[src/rtl/spi_slave.sv]
// spi_slave: SPI serial front end; 10-bit MOSI frames in, 8-bit read responses out on MISO.
// Optional macro SPI_SLAVE_RD_TRACK_EN resolves read-address/read-data frames via rd_addr_seen.
module spi_slave (
    input  logic       clk,
    input  logic       rst_n,
    input  logic       SS_n,
    input  logic       MOSI,
    output logic       MISO,
    output logic [9:0] rx_data,
    output logic       rx_valid,
    input  logic [7:0] tx_data,
    input  logic       tx_valid
);

    typedef enum logic [2:0] {IDLE, CHK_CMD, WRITE, READ_ADD, READ_DATA} state_t;
    typedef enum logic [1:0] {PH_RX, PH_WAIT, PH_TX, PH_HOLD} phase_t;

    state_t     state_q;
    phase_t     phase_q;
    logic [3:0] cnt_q;
    logic [8:0] rx_sr_q;
    logic [6:0] tx_sr_q;
    logic [9:0] rx_data_q;
    logic       rx_valid_q;
    logic       miso_q;
`ifdef SPI_SLAVE_RD_TRACK_EN
    logic       rd_addr_seen_q;
`endif

    // Complete frame as it stands on the edge that samples bit 0.
    logic [9:0] frame_d;
    assign frame_d = {rx_sr_q, MOSI};

    always_ff @(posedge clk) begin
        if (!rst_n) begin
            state_q    <= IDLE;
            phase_q    <= PH_RX;
            cnt_q      <= '0;
            rx_sr_q    <= '0;
            tx_sr_q    <= '0;
            rx_data_q  <= '0;
            rx_valid_q <= 1'b0;
            miso_q     <= 1'b0;
`ifdef SPI_SLAVE_RD_TRACK_EN
            rd_addr_seen_q <= 1'b0;
`endif
        end else begin
            rx_valid_q <= 1'b0;
            if (state_q != IDLE && SS_n) begin
                state_q <= IDLE;
                phase_q <= PH_RX;
                cnt_q   <= '0;
                miso_q  <= 1'b0;
            end else begin
                case (state_q)
                    IDLE: begin
                        miso_q  <= 1'b0;
                        phase_q <= PH_RX;
                        rx_sr_q <= '0;
                        if (!SS_n) begin
                            state_q <= CHK_CMD;
                            cnt_q   <= 4'd9;
                        end
                    end
                    CHK_CMD: begin
                        rx_sr_q <= {rx_sr_q[7:0], MOSI};
                        cnt_q   <= 4'd8;
                        phase_q <= PH_RX;
                        if (!MOSI) begin
                            state_q <= WRITE;
`ifdef SPI_SLAVE_RD_TRACK_EN
                        end else if (rd_addr_seen_q) begin
                            state_q <= READ_DATA;
`endif
                        end else begin
                            state_q <= READ_ADD;
                        end
                    end
                    WRITE, READ_ADD, READ_DATA: begin
                        case (phase_q)
                            PH_RX: begin
                                if (cnt_q == 4'd0) begin
                                    rx_data_q  <= frame_d;
                                    rx_valid_q <= 1'b1;
                                    phase_q    <= PH_HOLD;
                                    if (state_q == READ_DATA) begin
                                        phase_q <= PH_WAIT;
                                        cnt_q   <= 4'd7;
                                    end
`ifdef SPI_SLAVE_RD_TRACK_EN
                                    if (state_q == READ_ADD)
                                        rd_addr_seen_q <= 1'b1;
`else
                                    if (state_q == READ_ADD && frame_d[9:8] == 2'b11) begin
                                        state_q <= READ_DATA;
                                        phase_q <= PH_WAIT;
                                        cnt_q   <= 4'd7;
                                    end
`endif
                                end else begin
                                    rx_sr_q <= {rx_sr_q[7:0], MOSI};
                                    cnt_q   <= cnt_q - 4'd1;
                                end
                            end
                            PH_WAIT: begin
                                // Bit 7 goes straight to MISO so it is valid the cycle after the latch.
                                if (tx_valid) begin
                                    tx_sr_q <= tx_data[6:0];
                                    miso_q  <= tx_data[7];
                                    cnt_q   <= 4'd7;
                                    phase_q <= PH_TX;
                                end
                            end
                            PH_TX: begin
                                if (cnt_q == 4'd0) begin
                                    miso_q  <= 1'b0;
                                    phase_q <= PH_HOLD;
`ifdef SPI_SLAVE_RD_TRACK_EN
                                    rd_addr_seen_q <= 1'b0;
`endif
                                end else begin
                                    miso_q  <= tx_sr_q[6];
                                    tx_sr_q <= {tx_sr_q[5:0], 1'b0};
                                    cnt_q   <= cnt_q - 4'd1;
                                end
                            end
                            default: ;
                        endcase
                    end
                    default: state_q <= IDLE;
                endcase
            end
        end
    end

    assign MISO     = miso_q;
    assign rx_data  = rx_data_q;
    assign rx_valid = rx_valid_q;

endmodule

[config.mk]
export PLATFORM = ihp-sg13g2
export DESIGN_NAME = spi_slave
export DESIGN_NICKNAME = d
export VERILOG_FILES = /design/src/rtl/spi_slave.sv
export SDC_FILE = /design/constraint.sdc
export NUM_CORES = 1
export LEC_CHECK = 0
export BUFFER_PORTS_ARGS = -buffer_cell sg13g2_buf_2
export CAP_MARGIN = 25
export CORE_AREA = 35 35 146 105
export DETAILED_ROUTE_END_ITERATION = 16
export DIE_AREA = 0 0 181 140
export PLACE_DENSITY = 0.69
export SYNTH_ARGS = -nofsm -noshare
export SYNTH_HDL_FRONTEND = slang
export SYNTH_SLANG_ARGS = --single-unit
export TNS_END_PERCENT = 10
[constraint.sdc]
create_clock -name clk -period 1.9 [get_ports clk]
set_input_delay 0.285 -clock clk [delete_from_list [all_inputs] [get_ports clk]]
set_output_delay 0.285 -clock clk [all_outputs]
set_load 0.005 [all_outputs]
[ihp-sg13g2_excerpts/config.mk]
# Excerpt of ihp-sg13g2/config.mk
# A value set with ?= is a default, which the design's own settings replace.
export DONT_USE_CELLS += \
sg13g2_lgcp_1 \
sg13g2_sighold \
sg13g2_slgcp_1 \
sg13g2_dfrbp_2
export IO_PLACER_V ?= Metal2
export IO_PLACER_H ?= Metal3
export CORE_MARGIN ?= 17.5
export PLACE_DENSITY ?= 0.65
export MIN_ROUTING_LAYER    ?= Metal2
export MAX_ROUTING_LAYER    ?= Metal5
[ihp-sg13g2_excerpts/tech.lef]
# Excerpt of ihp-sg13g2/lef/sg13g2_tech.lef
LAYER Metal2
  TYPE ROUTING ;
  DIRECTION VERTICAL ;
  PITCH 0.48 ;
  WIDTH 0.20 ;
END Metal2
LAYER Metal3
  TYPE ROUTING ;
  DIRECTION HORIZONTAL ;
  PITCH 0.42 ;
  WIDTH 0.20 ;
END Metal3
LAYER Metal4
  TYPE ROUTING ;
  DIRECTION VERTICAL ;
  PITCH 0.48 ;
  WIDTH 0.20 ;
END Metal4
LAYER Metal5
  TYPE ROUTING ;
  DIRECTION HORIZONTAL ;
  PITCH 0.42 ;
  WIDTH 0.20 ;
END Metal5
# Excerpt of ihp-sg13g2/lef/sg13g2_stdcell.lef
SITE CoreSite
  CLASS CORE ;
  SIZE 0.48 BY 3.78 ;
END CoreSite
[ihp-sg13g2_excerpts/setRC.tcl]
# Excerpt of ihp-sg13g2/setRC.tcl
# kohm/um and pF/um, for estimates until the routed wires are extracted.
set_layer_rc -layer Metal2 -resistance 2.53519E-03 -capacitance 1.69121E-04
set_layer_rc -layer Metal3 -resistance 1.54329E-03 -capacitance 1.82832E-04
set_layer_rc -layer Metal4 -resistance 6.31424E-04 -capacitance 1.66454E-04
set_layer_rc -layer Metal5 -resistance 6.84051E-04 -capacitance 8.57431E-05
set_wire_rc -signal -resistance 2.07259E-03 -capacitance 1.73072E-04
set_wire_rc -clock -resistance 2.48603E-03 -capacitance 1.44812E-04
[ihp-sg13g2_excerpts/cells.lib]
/* Excerpt of the cell library that the flow read, with its values unchanged. Cells: for some kinds
   of gate, the type with the most instances after synthesis of the first run. Some cells of the
   worst setup path after synthesis of the first run are included. Some of that path's arcs have
   their delay table, in full. The other tables are samples, cut to their first index points.
   Everything else is left out. */
/* ihp-sg13g2/lib/sg13g2_stdcell_typ_1p20V_25C.lib */
library (sg13g2_stdcell_typ_1p20V_25C) {
  delay_model : table_lookup;
  capacitive_load_unit (1,pf);
  leakage_power_unit : "1pW";
  time_unit : "1ns";
  voltage_unit : "1V";
  input_threshold_pct_fall : 50;
  input_threshold_pct_rise : 50;
  nom_temperature : 25;
  nom_voltage : 1.2;
  output_threshold_pct_fall : 50;
  output_threshold_pct_rise : 50;
  slew_lower_threshold_pct_fall : 20;
  slew_lower_threshold_pct_rise : 20;
  slew_upper_threshold_pct_fall : 80;
  slew_upper_threshold_pct_rise : 80;
  operating_conditions (sg13g2_stdcell_typ_1p20V_25C) {
    process : 1;
    temperature : 25;
    voltage : 1.2;
  }
  power_lut_template (POWER_7x7ds1) {
    variable_1 : input_transition_time;
    variable_2 : total_output_net_capacitance;
  }
  lu_table_template (TIMING_DELAY_7x7ds1) {
    variable_1 : input_net_transition;
    variable_2 : total_output_net_capacitance;
  }
  power_lut_template (passive_POWER_7x1ds1) {
    variable_1 : input_transition_time;
  }
  cell (sg13g2_a21oi_1) {
    area : 9.072;
    cell_leakage_power : 114.477;
    pin (Y) {
      direction : "output";
      function : "!((A1*A2)+B1)";
      max_capacitance : 0.3;
    }
    pin (A1) {
      direction : "input";
      capacitance : 0.00301392;
    }
    pin (A2) {
      direction : "input";
      capacitance : 0.00304949;
    }
    pin (B1) {
      direction : "input";
      capacitance : 0.00287829;
    }
  }
  cell (sg13g2_and2_1) {
    area : 9.072;
    cell_leakage_power : 137.61;
    pin (X) {
      direction : "output";
      function : "(A*B)";
      max_capacitance : 0.3;
      timing () {
        related_pin : "B";
        timing_sense : positive_unate;
        timing_type : combinational;
        cell_rise (TIMING_DELAY_7x7ds1) {
          index_1 ("0.0186, 0.0966, 0.174, 0.3294, 0.6408, 1.263, 2.5074");
          index_2 ("0.001, 0.0234, 0.039, 0.0648, 0.108, 0.18, 0.3");
          values ( \
            "0.0708644, 0.139707, 0.183297, 0.254913, 0.374553, 0.573992, 0.906072", \
            "0.101782, 0.171414, 0.21506, 0.286705, 0.406499, 0.60576, 0.938076", \
            "0.12286, 0.19369, 0.237393, 0.309169, 0.428788, 0.628273, 0.960245", \
            "0.153264, 0.226618, 0.270243, 0.341977, 0.461873, 0.661303, 0.993491", \
            "0.194895, 0.275986, 0.319144, 0.390797, 0.510158, 0.709518, 1.04161", \
            "0.249501, 0.343695, 0.388548, 0.460117, 0.57928, 0.778562, 1.11102", \
            "0.321032, 0.436225, 0.485923, 0.559083, 0.679413, 0.879465, 1.2122" \
          );
        }
      }
      internal_power () {
        related_pin : "B";
        rise_power (POWER_7x7ds1) {
          index_1 ("0.0186, 0.0966, 0.174");
          index_2 ("0.001, 0.0234");
          values ( \
            "0.00794628, 0.00835555", \
            "0.00769558, 0.00806195", \
            "0.00764991, 0.00795531" \
          );
        }
      }
    }
    pin (A) {
      direction : "input";
      capacitance : 0.00254256;
    }
    pin (B) {
      direction : "input";
      capacitance : 0.00253612;
    }
  }
  cell (sg13g2_buf_8) {
    area : 23.5872;
    pin (X) {
      direction : "output";
      function : "A";
      max_capacitance : 2.4;
      timing () {
        related_pin : "A";
        timing_sense : positive_unate;
        timing_type : combinational;
        cell_fall (TIMING_DELAY_7x7ds1) {
          index_1 ("0.0186, 0.0966, 0.174, 0.3294, 0.6408, 1.263, 2.5074");
          index_2 ("0.001, 0.1872, 0.312, 0.5184, 0.864, 1.44, 2.4");
          values ( \
            "0.0630408, 0.128584, 0.164302, 0.222447, 0.319423, 0.480942, 0.749679", \
            "0.100198, 0.166951, 0.202729, 0.260967, 0.357986, 0.519298, 0.787991", \
            "0.124937, 0.193854, 0.229647, 0.287936, 0.384826, 0.546217, 0.814808", \
            "0.160674, 0.234479, 0.270332, 0.328381, 0.425315, 0.58644, 0.855168", \
            "0.209615, 0.292884, 0.329405, 0.386781, 0.483137, 0.643491, 0.912004", \
            "0.270826, 0.368124, 0.405768, 0.465241, 0.5607, 0.720198, 0.98756", \
            "0.347584, 0.465706, 0.509064, 0.569767, 0.666411, 0.82741, 1.09411" \
          );
        }
      }
    }
    pin (A) {
      direction : "input";
      capacitance : 0.00856578;
    }
  }
  cell (sg13g2_dfrbpq_1) {
    area : 48.9888;
    cell_leakage_power : 510.516;
    pin (Q) {
      direction : "output";
      function : "IQ";
      max_capacitance : 0.3;
    }
    pin (CLK) {
      direction : "input";
      capacitance : 0.00276968;
      internal_power () {
        rise_power (passive_POWER_7x1ds1) {
          index_1 ("0.0186, 0.0966");
          values ( \
            "0.0110468, 0.0106605" \
          );
        }
      }
    }
    pin (D) {
      direction : "input";
      capacitance : 0.00141962;
    }
    pin (RESET_B) {
      direction : "input";
      capacitance : 0.00508666;
    }
    ff (IQ,IQN) {
      clear : "RESET_B'";
      clocked_on : "CLK";
      next_state : "D";
    }
  }
  cell (sg13g2_or4_1) {
    area : 14.5152;
    pin (X) {
      direction : "output";
      function : "(A+B+C+D)";
      max_capacitance : 0.3;
      timing () {
        related_pin : "D";
        timing_sense : positive_unate;
        timing_type : combinational;
        cell_fall (TIMING_DELAY_7x7ds1) {
          index_1 ("0.0186, 0.0966, 0.174, 0.3294, 0.6408, 1.263, 2.5074");
          index_2 ("0.001, 0.0234, 0.039, 0.0648, 0.108, 0.18, 0.3");
          values ( \
            "0.140717, 0.227439, 0.269335, 0.331066, 0.429531, 0.590212, 0.856676", \
            "0.166576, 0.253652, 0.295168, 0.357419, 0.455544, 0.61642, 0.883114", \
            "0.190548, 0.278023, 0.319844, 0.382225, 0.48088, 0.641735, 0.908405", \
            "0.228767, 0.317814, 0.359922, 0.422907, 0.522306, 0.683671, 0.950641", \
            "0.28448, 0.377771, 0.420189, 0.482628, 0.582711, 0.744735, 1.0125", \
            "0.356484, 0.462667, 0.506908, 0.571073, 0.669032, 0.830473, 1.09893", \
            "0.458188, 0.582065, 0.629707, 0.696459, 0.79715, 0.960207, 1.22607" \
          );
        }
      }
    }
    pin (A) {
      direction : "input";
      capacitance : 0.00258785;
    }
    pin (B) {
      direction : "input";
      capacitance : 0.00249715;
    }
    pin (C) {
      direction : "input";
      capacitance : 0.00246439;
    }
    pin (D) {
      direction : "input";
      capacitance : 0.00238229;
    }
  }
}
Word level (Yosys, flattened, before mapping)
Cells that the tools add are included.
Storage, ports and cells
  input bits: 13
  bits in registers: 37
  word-level logic and storage cells: 87
Cells by class
  bitwise logic cells: 4
  equal/unequal tests: 21
  $add $sub $neg: 1
  reductions and logical operators: 21
  mux-type cells: 32
Operator list (count)
  9-bit case mux with 3 select lines: 1
  4-bit two-way mux: 6
  4-bit case mux with 3 select lines: 2
  9-bit two-way mux: 2
  3-bit != test (second input constant): 5
  7-bit two-way mux: 2
  2-bit != test (second input constant): 7
  7-bit case mux with 2 select lines: 1
  3-bit two-way mux: 4
  4-bit AND reduction: 3
  2-bit two-way mux: 5
  5-bit AND reduction: 2
  3-bit case mux with 3 select lines: 1
  3-bit by 2-bit == test with 1-bit output (second input constant): 2
  2-bit case mux with 3 select lines: 1
  6-bit AND reduction: 1
  2-bit nonzero test: 3
  3-bit nonzero test: 2
  5-bit != test (second input constant): 1
  2-bit == test (second input constant): 2
  4-bit logical NOT: 1
  1-bit two-way mux: 4
  4-bit != test (second input constant): 1
  1-bit NOT: 4
  13 further kinds: 16

Logic depth before layout (Yosys ltp)
Gate-level depths: netlist of the first run.
  word-level depth: 6
  mapped depth: 7
  mapped depth without buffers: 5

Worst setup path after synthesis of the first run
Ideal clock, no wire load.
  kind: flip-flop to flip-flop
  start: register cnt_q[0]
  end: register rx_data_q[0], in the netlist rx_data[0]
  period minus slack after synthesis: 1.132 ns
  setup slack: 0.768 ns
  library setup time: 0.117 ns
  required time: 1.783 ns
  path buffers: 2
  arrival time: 1.016 ns
  cell stages (with the launch flop): 8
  path through: dfrbpq_1 -> buf_8 -> or4_1 -> or3_1 -> nand3b_1 -> buf_4 -> mux2_1 -> and2_1
Between the ends
  cells in the longest elaborated chain, start to end: 2
Ends and longest elaborated chain
  start: declaration: RTL line 20  | logic [3:0] cnt_q;
  start signal: assignment: RTL line 102  | cnt_q <= cnt_q - 4'd1;
  start signal: assignment: RTL line 124  | cnt_q <= cnt_q - 4'd1;
  4-bit logical NOT: RTL line 82  | if (cnt_q == 4'd0) begin
  4-bit AND reduction (no line)
  end signal: assignment: RTL line 83  | rx_data_q <= frame_d;
  end: declaration: RTL line 23  | logic [9:0] rx_data_q;
No other way between the ends.
A chain may end at the register's enable or synchronous reset.

Worst setup path in the final report of the first run
  start: register state_q[1]
  end: register tx_sr_q[5]
Between the ends
  cells in the longest elaborated chain, start to end: 4
  elaborated cells between the ends (all ways): 8
Ends and longest elaborated chain
  start: declaration: RTL line 18  | state_t state_q;
  start signal: assignment: RTL line 36  | state_q <= IDLE;
  start signal: assignment: RTL line 50  | state_q <= IDLE;
  start signal: assignment: RTL line 61  | state_q <= CHK_CMD;
  branches (longest 3 deep; another with 3-bit == test)
  5-bit AND reduction (no line) (*)
  end signal: assignment: RTL line 108  | tx_sr_q <= tx_data[6:0];
  end signal: assignment: RTL line 123  | tx_sr_q <= {tx_sr_q[5:0], 1'b0};
  end: declaration: RTL line 22  | logic [6:0] tx_sr_q;
Mark *: on every way between the ends.

The excerpt's cells in the synthesized netlist of the first run
Cells by type
  dfrbpq_1: count 37, area of all instances 1812.6 µm²
  and2_1: count 30, area of all instances 272.2 µm²
  a21oi_1: count 22, area of all instances 199.6 µm²
  buf_8: count 1, area of all instances 23.6 µm²
  or4_1: count 1, area of all instances 14.5 µm²
  other types (24): count 140, area of all instances 1349.7 µm²
  total: count 231, area of all instances 3672.2 µm²

Worst setup path after synthesis of the first run, arc by arc
Ideal clock, no wire load.
Start of the path
  kind: flip-flop to flip-flop
  clock arrival at the launching flip-flop: 0.0000 ns
Arcs
  dfrbpq_1: arc CLK -> Q, edge in and out rise -> fall, input slew 0.0000 ns, output load 0.0084 pF, cell delay 0.1635 ns, output arrival 0.1635 ns
  buf_8: arc A -> X, edge in and out fall -> fall, input slew 0.0358 ns, output load 0.0280 pF, cell delay 0.0808 ns, output arrival 0.2442 ns
  or4_1: arc D -> X, edge in and out fall -> fall, input slew 0.0266 ns, output load 0.0138 pF, cell delay 0.1931 ns, output arrival 0.4374 ns
  or3_1: arc C -> X, edge in and out fall -> fall, input slew 0.0767 ns, output load 0.0052 pF, cell delay 0.1482 ns, output arrival 0.5856 ns
  nand3b_1: arc A_N -> Y, edge in and out fall -> fall, input slew 0.0413 ns, output load 0.0036 pF, cell delay 0.1010 ns, output arrival 0.6866 ns
  buf_4: arc A -> X, edge in and out fall -> fall, input slew 0.0603 ns, output load 0.0500 pF, cell delay 0.1167 ns, output arrival 0.8033 ns
  mux2_1: arc S -> X, edge in and out fall -> rise, input slew 0.0529 ns, output load 0.0026 pF, cell delay 0.1351 ns, output arrival 0.9385 ns
  and2_1: arc B -> X, edge in and out rise -> rise, input slew 0.0313 ns, output load 0.0014 pF, cell delay 0.0772 ns, output arrival 1.0156 ns
End of the path
  arrival time: 1.0156 ns
  required time: 1.7832 ns
  setup slack: 0.7676 ns

==> impl_metrics.env, run 1 <==
export IMPL_status="finished, final reports clean"
export IMPL_period_needed_ps=1474
export IMPL_grt_max_degree=9
export IMPL_grt_usage_pct=3.621
export IMPL_max_freq_ghz=0.6786
export IMPL_row_count=17
export IMPL_clk_path_buf_depth=2
export IMPL_drt_initial_drc_count=71
export IMPL_grt_pass1_vias=1714
export IMPL_fin_nets=318
export IMPL_cts_resized=0
export IMPL_dr_pass1_iters=4
export IMPL_seqCellArea_mm2=0.001813
export IMPL_synth_cell_area_mm2=0.003672
export IMPL_ys_flop_type="dfrbpq_1"
export IMPL_maxCapViolCount=0
export IMPL_synth_top_area_share_pct=49.36
export IMPL_worstSetupEndpointType="register"
export IMPL_yosysWarnings=1
export IMPL_drive_gt1_share_pct=11.44
export IMPL_clock_latency_ps=220
export IMPL_cts_tree="done"
export IMPL_max_stage_delay_ps=260
export IMPL_ir_drop_v=0.004719
export IMPL_routabilityCongestion=0.4830
export IMPL_clk_pin_slew_ps=40
export IMPL_dp_hpwl_um=5262
export IMPL_multi_input_area_mm2=0.001647
export IMPL_r2r_setup_slack_ps=430
export IMPL_postRouteAntennaNets=0
export IMPL_postCtsSetupBuffers=0
export IMPL_areaGrowthSynthToFinish_pct=16.80
export IMPL_p_leak_nw=192.5
export IMPL_setup_viol=0
export IMPL_vias=1661
export IMPL_finClkSkew_ps=4.108
export IMPL_start_util_pct=51.54
export IMPL_cp_start_kind="register"
export IMPL_cp_required_ps=1980
export IMPL_grt_pass1_wl_um=10420
export IMPL_syn_avg_cell_area_um2=15.90
export IMPL_tightest_slew_ps=347.6
export IMPL_worstPathMaxFanout=8
export IMPL_finalCritPeriodShare_pct=77.56
export IMPL_relSlewSlack_pct=86.14
export IMPL_cts_sinks=37
export IMPL_port_buffers=24
export IMPL_num_tap_cells=0
export IMPL_synthDistinctLibCells=29
export IMPL_synthTopCellsByArea="dfrbpq_1 (49%), and2_1 (7.4%), a21oi_1 (5.4%)"
export IMPL_fp_coreArea_mm2=0.007125
export IMPL_grt_overflow=0
export IMPL_hold_violations=0
export IMPL_synth_seq_cells=37
export IMPL_viasPerCell=5.428
export IMPL_dieArea_mm2=0.02534
export IMPL_io_pins=25
export IMPL_post_place_ws_ps=444.0
export IMPL_die_y_um=140
export IMPL_crit_path_top_delay_cell="nor3_2"
export IMPL_drv_slew=0
export IMPL_drt_wl_total_um=6601
export IMPL_antenna_found_initial=0
export IMPL_critPathKind="reg2reg"
export IMPL_worst_slack_ps=426.4
export IMPL_netlist_top_cells_count="dfrbpq_1 (37), and2_1 (30), a21oi_1 (22)"
export IMPL_n_fill_cell=401
export IMPL_die_x_um=181
export IMPL_drc_errors=0
export IMPL_min_path_type="in2reg"
export IMPL_num_antenna_cells=0
export IMPL_drv_fanout=0
export IMPL_setup_tns_ps=0
export IMPL_numCtsBuffers=9
export IMPL_synth_top_area_cell="dfrbpq_1"
export IMPL_yosys_cell_count_top_type="dfrbpq_1"
export IMPL_path_cells="nor2b_1, a21oi_1, nor3_2, buf_1, nor2_1, nor3_1"
export IMPL_h_tree_depth=3
export IMPL_arrival_ps=1550
export IMPL_p_per_area_mw_per_mm2=496.2
export IMPL_ctsHoldBuffers=0
export IMPL_wire_per_inst_um=21.57
export IMPL_synth_sequential_area_ratio_pct=49.36
export IMPL_clockRootBuffer="buf_4"
export IMPL_rsz0062_at_grt="false"
export IMPL_syn_inst=231
## critical path: cells and delay by family (launching register included)
kind | cells | cell delay, ps
flops | 1 | 250
buf+inv | 1 | 200
simple gates | 4 | 670
compound gates | 1 | 210
## cells by family (layout without fill, tap and decap cells)
logic type / Yosys count / in the layout / share of synthesized area, %
compound gates: 49 / 49 / 12.89
buf+inv: 28 / 67 / 5.583
flops: 37 / 37 / 49.36
mux: 11 / 11 / 5.435
other cells: 1 / 37 / 0.1976
simple gates: 105 / 105 / 26.53
## final cells by class
| cell class | instances | area share (%) |
|---|---|---|
| clock inverters | 3 | 0.3807 |
| multi-input cells | 165 | 38.41 |
| tie cells | 37 | 6.261 |
| clock buffers | 9 | 3.046 |
| inverters | 16 | 2.030 |
| repair buffers | 39 | 7.614 |
| flip-flops and latches | 37 | 42.26 |
## state kept, by name, indices dropped and copies added, names as in the netlist
name / cells
MISO: 1
rx_valid: 1
phase_q: 2
rx_data: 10
state_q: 3
tx_sr_q: 7
rx_sr_q: 9
cnt_q: 4
## worst paths after layout
| path | start | end | depth (start not counted) |
|---|---|---|---|
| hold reg to reg | rx_sr_q[2]$_SDFFE_PN0P_ | rx_sr_q[2]$_SDFFE_PN0P_ | 2 |
| setup reg to reg | state_q[1]$_SDFFE_PP0P_ | tx_sr_q[5]$_SDFFE_PN0P_ | 6 |
| hold / removal | tx_data[0] | tx_sr_q[0]$_SDFFE_PN0P_ | 3 |
| setup / recovery | state_q[1]$_SDFFE_PP0P_ | tx_sr_q[5]$_SDFFE_PN0P_ | 6 |
## report_power, final
| group | switching [mW] | internal [mW] | total, mW |
|---|---|---|---|
| clock | 0.172 | 0.178 | 0.350 |
| combinational | 0.331 | 0.239 | 0.569 |
| sequential | 0.0532 | 1.16 | 1.21 |
| total | 0.556 | 1.57 | 2.13 |
## through the flow
stage	cells	hold slack [ps]	power, mW	utilization [%]	instance area, um2
4_1_cts	306	247.6	2.132	60.20	4289
2_1_floorplan	267	272.1	1.662	-	3934
6_report	306	255.2	2.128	60.20	4289
5_1_grt	306	252.6	2.229	60.20	4289
3_3_place_gp	294	284.9	1.774	58.14	4142
3_5_place_dp	294	293.7	1.776	58.14	4142
## per-layer routing
metal / vias up / global-route usage (%) / routed length, um
Metal5: - / 0 / 0
Metal2: 723 / 7.809 / 3202
Metal3: 10 / 6.766 / 3345
Metal4: 0 / 0 / 53
Metal1: 928 / - / -
## cells in the final DEF (no fill, tap or decap), types with 11 or more instances in the layout
cell type  instances
nor2_1            12
buf_1             15
buf_2             24
o21ai_1           17
dfrbpq_1          37
mux2_1            11
tiehi             37
and2_1            30
a21oi_1           22
inv_1             19
nor3_1            12
nand2_1           13
Note: power is estimated with default switching activity, not from simulation.
==> run 2, diff against run 1 <==
--- a/config.mk
+++ b/config.mk
@@ -5,12 +5,13 @@
 export SDC_FILE = /design/constraint.sdc
 export NUM_CORES = 1
 export LEC_CHECK = 0
+export ABC_AREA = 1
 export BUFFER_PORTS_ARGS = -buffer_cell sg13g2_buf_2
 export CAP_MARGIN = 25
-export CORE_AREA = 35 35 146 105
+export CORE_AREA = 35 35 144 104
 export DETAILED_ROUTE_END_ITERATION = 16
-export DIE_AREA = 0 0 181 140
-export PLACE_DENSITY = 0.69
+export DIE_AREA = 0 0 179 139
+export PLACE_DENSITY = 0.68
 export SYNTH_ARGS = -nofsm -noshare
 export SYNTH_HDL_FRONTEND = slang
 export SYNTH_SLANG_ARGS = --single-unit
==> constraint.sdc (replaced) <==
create_clock -name clk -period 1.45 [get_ports clk]
set_input_delay 0.2175 -clock clk [delete_from_list [all_inputs] [get_ports clk]]
set_output_delay 0.2175 -clock clk [all_outputs]
set_load 0.005 [all_outputs]
==> run 2 against run 1 <==
Against the previous run:
- die area is 1.8% lower
- clock skew is 2.1 ps higher
- maximum frequency rose by 11%
- cell count is 4.9% higher
- first-iteration DRC count is 13% higher
- synthesized area down 4.4%
- total power is 67% higher
- synthesized cell count grew 4.3%
- clock power is 33% higher
- sequential power grew 55%
- setup slack worse by 310 ps
- utilization decreased by 0.34 points
- largest power group unchanged
- highest routed layer is now Metal5
==> impl_metrics.env, run 2 <==
export IMPL_status="finished, final reports clean"
export IMPL_critPathKind="reg2reg"
export IMPL_reg2reg_to="tx_sr_q[2]$_SDFFE_PN0P_"
export IMPL_drv_slew=0
export IMPL_postRouteAntennaNets=0
export IMPL_drv_fanout=0
export IMPL_yosysWarnings=1
export IMPL_wl_metal4_um=150
export IMPL_grt_pass1_wl_um=10170
export IMPL_relSlewSlack_pct=92.56
export IMPL_numCtsBuffers=9
export IMPL_postCtsSetupBuffers=0
export IMPL_clk_path_buf_depth=2
export IMPL_stdcell_count=321
export IMPL_synthDistinctLibCells=24
export IMPL_io_pins=25
export IMPL_start_util_pct=50.12
export IMPL_finalCritPeriodShare_pct=91.63
export IMPL_drc_errors=0
export IMPL_cp_start_kind="register"
export IMPL_max_freq_ghz=0.7527
export IMPL_netlist_top_cells_count="a21oi_1 (37), dfrbpq_1 (37), nand2_1 (32)"
export IMPL_synth_top_area_share_pct=51.65
export IMPL_ctsHoldBuffers=0
export IMPL_die_x_um=179
export IMPL_min_path_cells=3
export IMPL_ys_flop_type="dfrbpq_1"
export IMPL_areaGrowthSynthToFinish_pct=19.44
export IMPL_row_count=17
export IMPL_timing_rr_start="state_q[1]$_SDFFE_PP0P_"
export IMPL_grt_pass1_vias=1814
export IMPL_dp_hpwl_um=5070
export IMPL_placed_cells=309
export IMPL_synth_top_area_cell="dfrbpq_1"
export IMPL_finClkSkew_ps=6.161
export IMPL_mostFrequentLayoutCells="dfrbpq_1 (37), tiehi (37), a21oi_1 (37), nand2_1 (32)"
export IMPL_die_y_um=139
export IMPL_drt_wl_total_um=6335
export IMPL_p_per_area_mw_per_mm2=845.7
export IMPL_port_buffers=24
export IMPL_clock_latency_ps=220
export IMPL_fin_nets=333
export IMPL_cp_required_ps=1550
export IMPL_cts_resized=0
export IMPL_worstSetupEndpointType="register"
export IMPL_dieArea_mm2=0.02488
export IMPL_grt_overflow=0
export IMPL_largest_register_ffs=10
export IMPL_syn_avg_cell_area_um2=14.56
export IMPL_drive_gt1_share_pct=14.02
export IMPL_synth_seq_cells=37
export IMPL_h_tree_depth=3
export IMPL_fp_coreArea_mm2=0.007002
export IMPL_wl_metal2_um=2949
export IMPL_clockRootBuffer="buf_4"
export IMPL_num_antenna_cells=0
export IMPL_worstPathMaxFanout=8
export IMPL_viasPerCell=5.324
export IMPL_ir_drop_v=0.006016
export IMPL_grt_usage_pct=3.620
export IMPL_clk_pin_slew_ps=40
export IMPL_syn_inst=241
export IMPL_synth_sequential_area_ratio_pct=51.65
export IMPL_hold_start="rst_n"
export IMPL_arrival_ps=1430
export IMPL_reg2regPathDepth=9
export IMPL_r2r_setup_slack_ps=120
export IMPL_antenna_found_initial=0
export IMPL_p_leak_nw=190.5
export IMPL_hold_end="rx_data[8]$_SDFFE_PN0P_"
export IMPL_synth_cell_area_mm2=0.003509
export IMPL_min_path_type="in2reg"
export IMPL_dr_pass1_iters=4
export IMPL_vias=1709
export IMPL_setup_tns_ps=0
export IMPL_wire_per_inst_um=19.74
export IMPL_drt_initial_drc_count=80
export IMPL_setup_viol=0
export IMPL_num_tap_cells=0
export IMPL_synthTopCellsByArea="dfrbpq_1 (52%), a21oi_1 (9.6%), o21ai_1 (6.7%)"
export IMPL_cts_sinks=37
export IMPL_dr_wl_metal3_um=3210
export IMPL_utilization_pct=59.86
export IMPL_rsz0062_at_grt="false"
export IMPL_period_needed_ps=1329
export IMPL_grt_max_degree=9
export IMPL_hold_violations=0
export IMPL_routabilityCongestion=0.4955
export IMPL_maxCapViolCount=0
export IMPL_tightest_slew_ps=186.5
export IMPL_cts_tree="done"
run 2: how the worst max path moves through the flow:
stage | to | cells past startpoint | from
floorplan | tx_sr_q[4]$_SDFFE_PN0P_ | 7 | state_q[1]$_SDFFE_PP0P_
global placement | rx_sr_q[8]$_SDFFE_PN0P_ | 10 | state_q[1]$_SDFFE_PP0P_
detailed placement | rx_sr_q[8]$_SDFFE_PN0P_ | 10 | state_q[1]$_SDFFE_PP0P_
CTS | rx_sr_q[8]$_SDFFE_PN0P_ | 10 | state_q[1]$_SDFFE_PP0P_
global route | tx_sr_q[2]$_SDFFE_PN0P_ | 9 | state_q[1]$_SDFFE_PP0P_
finish | tx_sr_q[2]$_SDFFE_PN0P_ | 9 | state_q[1]$_SDFFE_PP0P_
run 2: area by class of cell:
class | count | area, um2
clock buffer | 9 | 130.6
fill | 389 | 2811
multi-input combinational | 167 | 1466
sequential | 37 | 1813
inverter | 28 | 159.7
timing repair buffer | 40 | 337.5
clock inverter | 3 | 16.33
tie | 37 | 268.5
run 2: kinds of logic after synthesis:
family | synth area share (%)
simple gates | 24.04
compound gates | 16.65
flops | 51.65
buf+inv | 6.515
xor+xnor | 0.4137
mux | 0.5171
other cells | 0.2068
run 2: per-layer routing:
layer	GRT usage [%]	share of wire, %	vias up
Metal5	0	0.38	-
Metal4	0	2.4	4
Metal3	6.820	51	23
Metal2	7.715	47	733
Metal1	-	-	949
run 2: through the flow:
step           cell area [um2]  setup slack (ps)  total power [mW]  hold slack [ps]
3_3_place_gp              4039             126.7             3.066            277.1
4_1_cts                   4186             66.97             3.565            165.2
2_1_floorplan             3770             393.6             2.726            269.3
5_1_grt                   4191            0.2285             3.799            160.6
6_report                  4191             121.4             3.544            175.6
3_5_place_dp              4039             93.63             3.090            277.8
run 2: power by group:
group	total (mW)	switching (mW)	internal, mW
logic	1.20	0.751	0.449
clock network	0.465	0.231	0.233
registers	1.88	0.118	1.76
run 2: worst max-delay path, stage by stage (launching register included):
cell and delay (ps):
dfrbpq_1 220, nor2_2 140, nand2_1 120, nand2_1 90, inv_1 80, nor2_1 140
nand2_2 120, buf_2 140, buf_1 90, a21oi_1 70
==> run 3, diff against run 2 <==
==> config.mk (replaced) <==
export PLATFORM = ihp-sg13g2
export DESIGN_NAME = spi_slave
export DESIGN_NICKNAME = d
export VERILOG_FILES = /design/src/rtl/spi_slave.sv
export SDC_FILE = /design/constraint.sdc
export NUM_CORES = 1
export LEC_CHECK = 0
export BUFFER_PORTS_ARGS = -buffer_cell sg13g2_buf_2
export CAP_MARGIN = 25
export CORE_AREA = 35 35 146 105
export DETAILED_ROUTE_END_ITERATION = 16
export DIE_AREA = 0 0 181 140
export PLACE_DENSITY = 0.69
export SYNTH_ARGS = -nofsm -noshare
export SYNTH_HDL_FRONTEND = slang
export SYNTH_SLANG_ARGS = --single-unit
export TNS_END_PERCENT = 10
==> run 3 against run 2 <==
Against the previous run:
- wire length rose by 6.2%
- clock skew fell by 1.0 ps
- utilization rose by 1.2 points
- critical path depth fell by 3
- count of clock-buffer cells in the layout did not move
- sequential power fell by 16%
- non-clock buffer count rose by 7
- first-iteration DRC count fell by 16%
- register-to-register slack got worse by 30 ps
- critical path type unchanged
- largest power group unchanged
==> impl_metrics.env, run 3 (same netlist as run 1, synthesis figures left out) <==
export IMPL_status="finished, final reports clean"
export IMPL_arrival_ps=1470
export IMPL_fp_coreArea_mm2=0.007125
export IMPL_fin_nets=326
export IMPL_drive_gt1_share_pct=11.15
export IMPL_antenna_found_initial=0
export IMPL_drv_fanout=0
export IMPL_grt_overflow=0
export IMPL_finClkSkew_ps=5.150
export IMPL_vias=1699
export IMPL_rsz0062_at_grt="false"
export IMPL_die_x_um=181
export IMPL_largest_register_ffs=10
export IMPL_grt_pass1_vias=1759
export IMPL_cp_required_ps=1560
export IMPL_io_pins=25
export IMPL_drt_initial_drc_count=67
export IMPL_num_tap_cells=0
export IMPL_mostFrequentLayoutCells="dfrbpq_1 (37), tiehi (37), and2_1 (30), buf_2 (24), buf_1 (23)"
export IMPL_critPathKind="reg2reg"
export IMPL_clockRootBuffer="buf_4"
export IMPL_dieArea_mm2=0.02534
export IMPL_routabilityCongestion=0.4833
export IMPL_cts_resized=0
export IMPL_clk_path_buf_depth=2
export IMPL_p_per_area_mw_per_mm2=647.6
export IMPL_ctsHoldBuffers=0
export IMPL_clk_pin_slew_ps=40
export IMPL_drc_errors=0
export IMPL_cts_tree="done"
export IMPL_ir_drop_v=0.004771
export IMPL_wire_per_inst_um=21.42
export IMPL_num_antenna_cells=0
export IMPL_dr_wl_metal3_um=3350
export IMPL_worstPathMaxFanout=6
export IMPL_seqCellArea_mm2=0.001813
export IMPL_grt_max_degree=9
export IMPL_maxCapViolCount=0
export IMPL_postCtsSetupBuffers=0
export IMPL_clock_latency_ps=230
export IMPL_h_tree_depth=3
export IMPL_cp_start_kind="register"
export IMPL_drv_slew=0
export IMPL_row_count=17
export IMPL_drt_wl_total_um=6725
export IMPL_max_freq_ghz=0.7353
export IMPL_postRouteAntennaNets=0
export IMPL_relSlewSlack_pct=89.70
export IMPL_port_buffers=24
export IMPL_n_fill_cell=397
export IMPL_dp_hpwl_um=5353
export IMPL_worstSetupEndpointType="register"
export IMPL_setup_tns_ps=0
export IMPL_finalCritPeriodShare_pct=93.79
export IMPL_period_needed_ps=1360
export IMPL_areaGrowthSynthToFinish_pct=18.38
export IMPL_setup_viol=0
export IMPL_cts_sinks=37
export IMPL_placed_cell_area_mm2=0.004200
export IMPL_wl_metal2_um=3198
export IMPL_multi_input_area_mm2=0.001647
export IMPL_hold_violations=0
export IMPL_wl_metal4_um=174
export IMPL_final_area_mm2=0.004347
export IMPL_die_y_um=140
export IMPL_min_path_type="in2reg"
export IMPL_grt_pass1_wl_um=10630
export IMPL_grt_usage_pct=3.677
export IMPL_tightest_slew_ps=258.4
export IMPL_numCtsBuffers=9
export IMPL_start_util_pct=51.54
export IMPL_p_leak_nw=189.0
export IMPL_dr_pass1_iters=4
export IMPL_viasPerCell=5.411
run 3: per-stage QoR:
step	setup slack (ps)	hold slack, ps	power (mW)	cells	utilization, %
floorplan	317.6	272.1	2.178	267	-
global placement	162.7	284.1	2.362	302	58.95
detailed placement	109.8	293.4	2.355	302	58.95
CTS	97.46	170.9	2.825	314	61.01
global route	16.59	169.9	2.951	314	61.01
finish	90.03	181.0	2.815	314	61.01
run 3: layout make-up:
cell class                      instances  share of cell area, %
Sequential cell                        37                  41.69
Tie cell                               37                  6.177
Clock inverter                          3                 0.3756
Timing Repair Buffer                   47                  8.848
Clock buffer                            9                  3.005
Multi-Input combinational cell        165                  37.90
Inverter                               16                  2.003
run 3: critical path, cell delays in order (launching register included):
cell and delay (ps):
dfrbpq_1 220, or4_1 290, or3_1 170, nand3b_1 140, buf_1 180, mux2_1 170
and2_1 90
run 3: final timing paths:
check	cells after the start	endpoint	slack [ps]	from
max	6	rx_data[2]$_SDFFE_PN0P_	90	cnt_q[1]$_SDFFE_PP0P_
min reg2reg	2	rx_sr_q[4]$_SDFFE_PN0P_	300	rx_sr_q[4]$_SDFFE_PN0P_
min	3	tx_sr_q[0]$_SDFFE_PN0P_	180	tx_data[0]
max reg2reg	6	rx_data[2]$_SDFFE_PN0P_	90	cnt_q[1]$_SDFFE_PP0P_
run 3: per-layer routing:
layer | vias to the layer above | part of all wire (%) | GRT usage, %
Metal5 | - | 0.015 | 0
Metal4 | 2 | 2.6 | 0
Metal3 | 36 | 50 | 6.726
Metal2 | 719 | 48 | 8.118
Metal1 | 942 | - | -
run 3: where the power goes:
part / total, mW / switching (mW) / internal [mW]
clock: 0.467 / 0.234 / 0.233
combinational: 0.777 / 0.448 / 0.329
sequential: 1.57 / 0.0575 / 1.51
total: 2.82 / 0.739 / 2.08
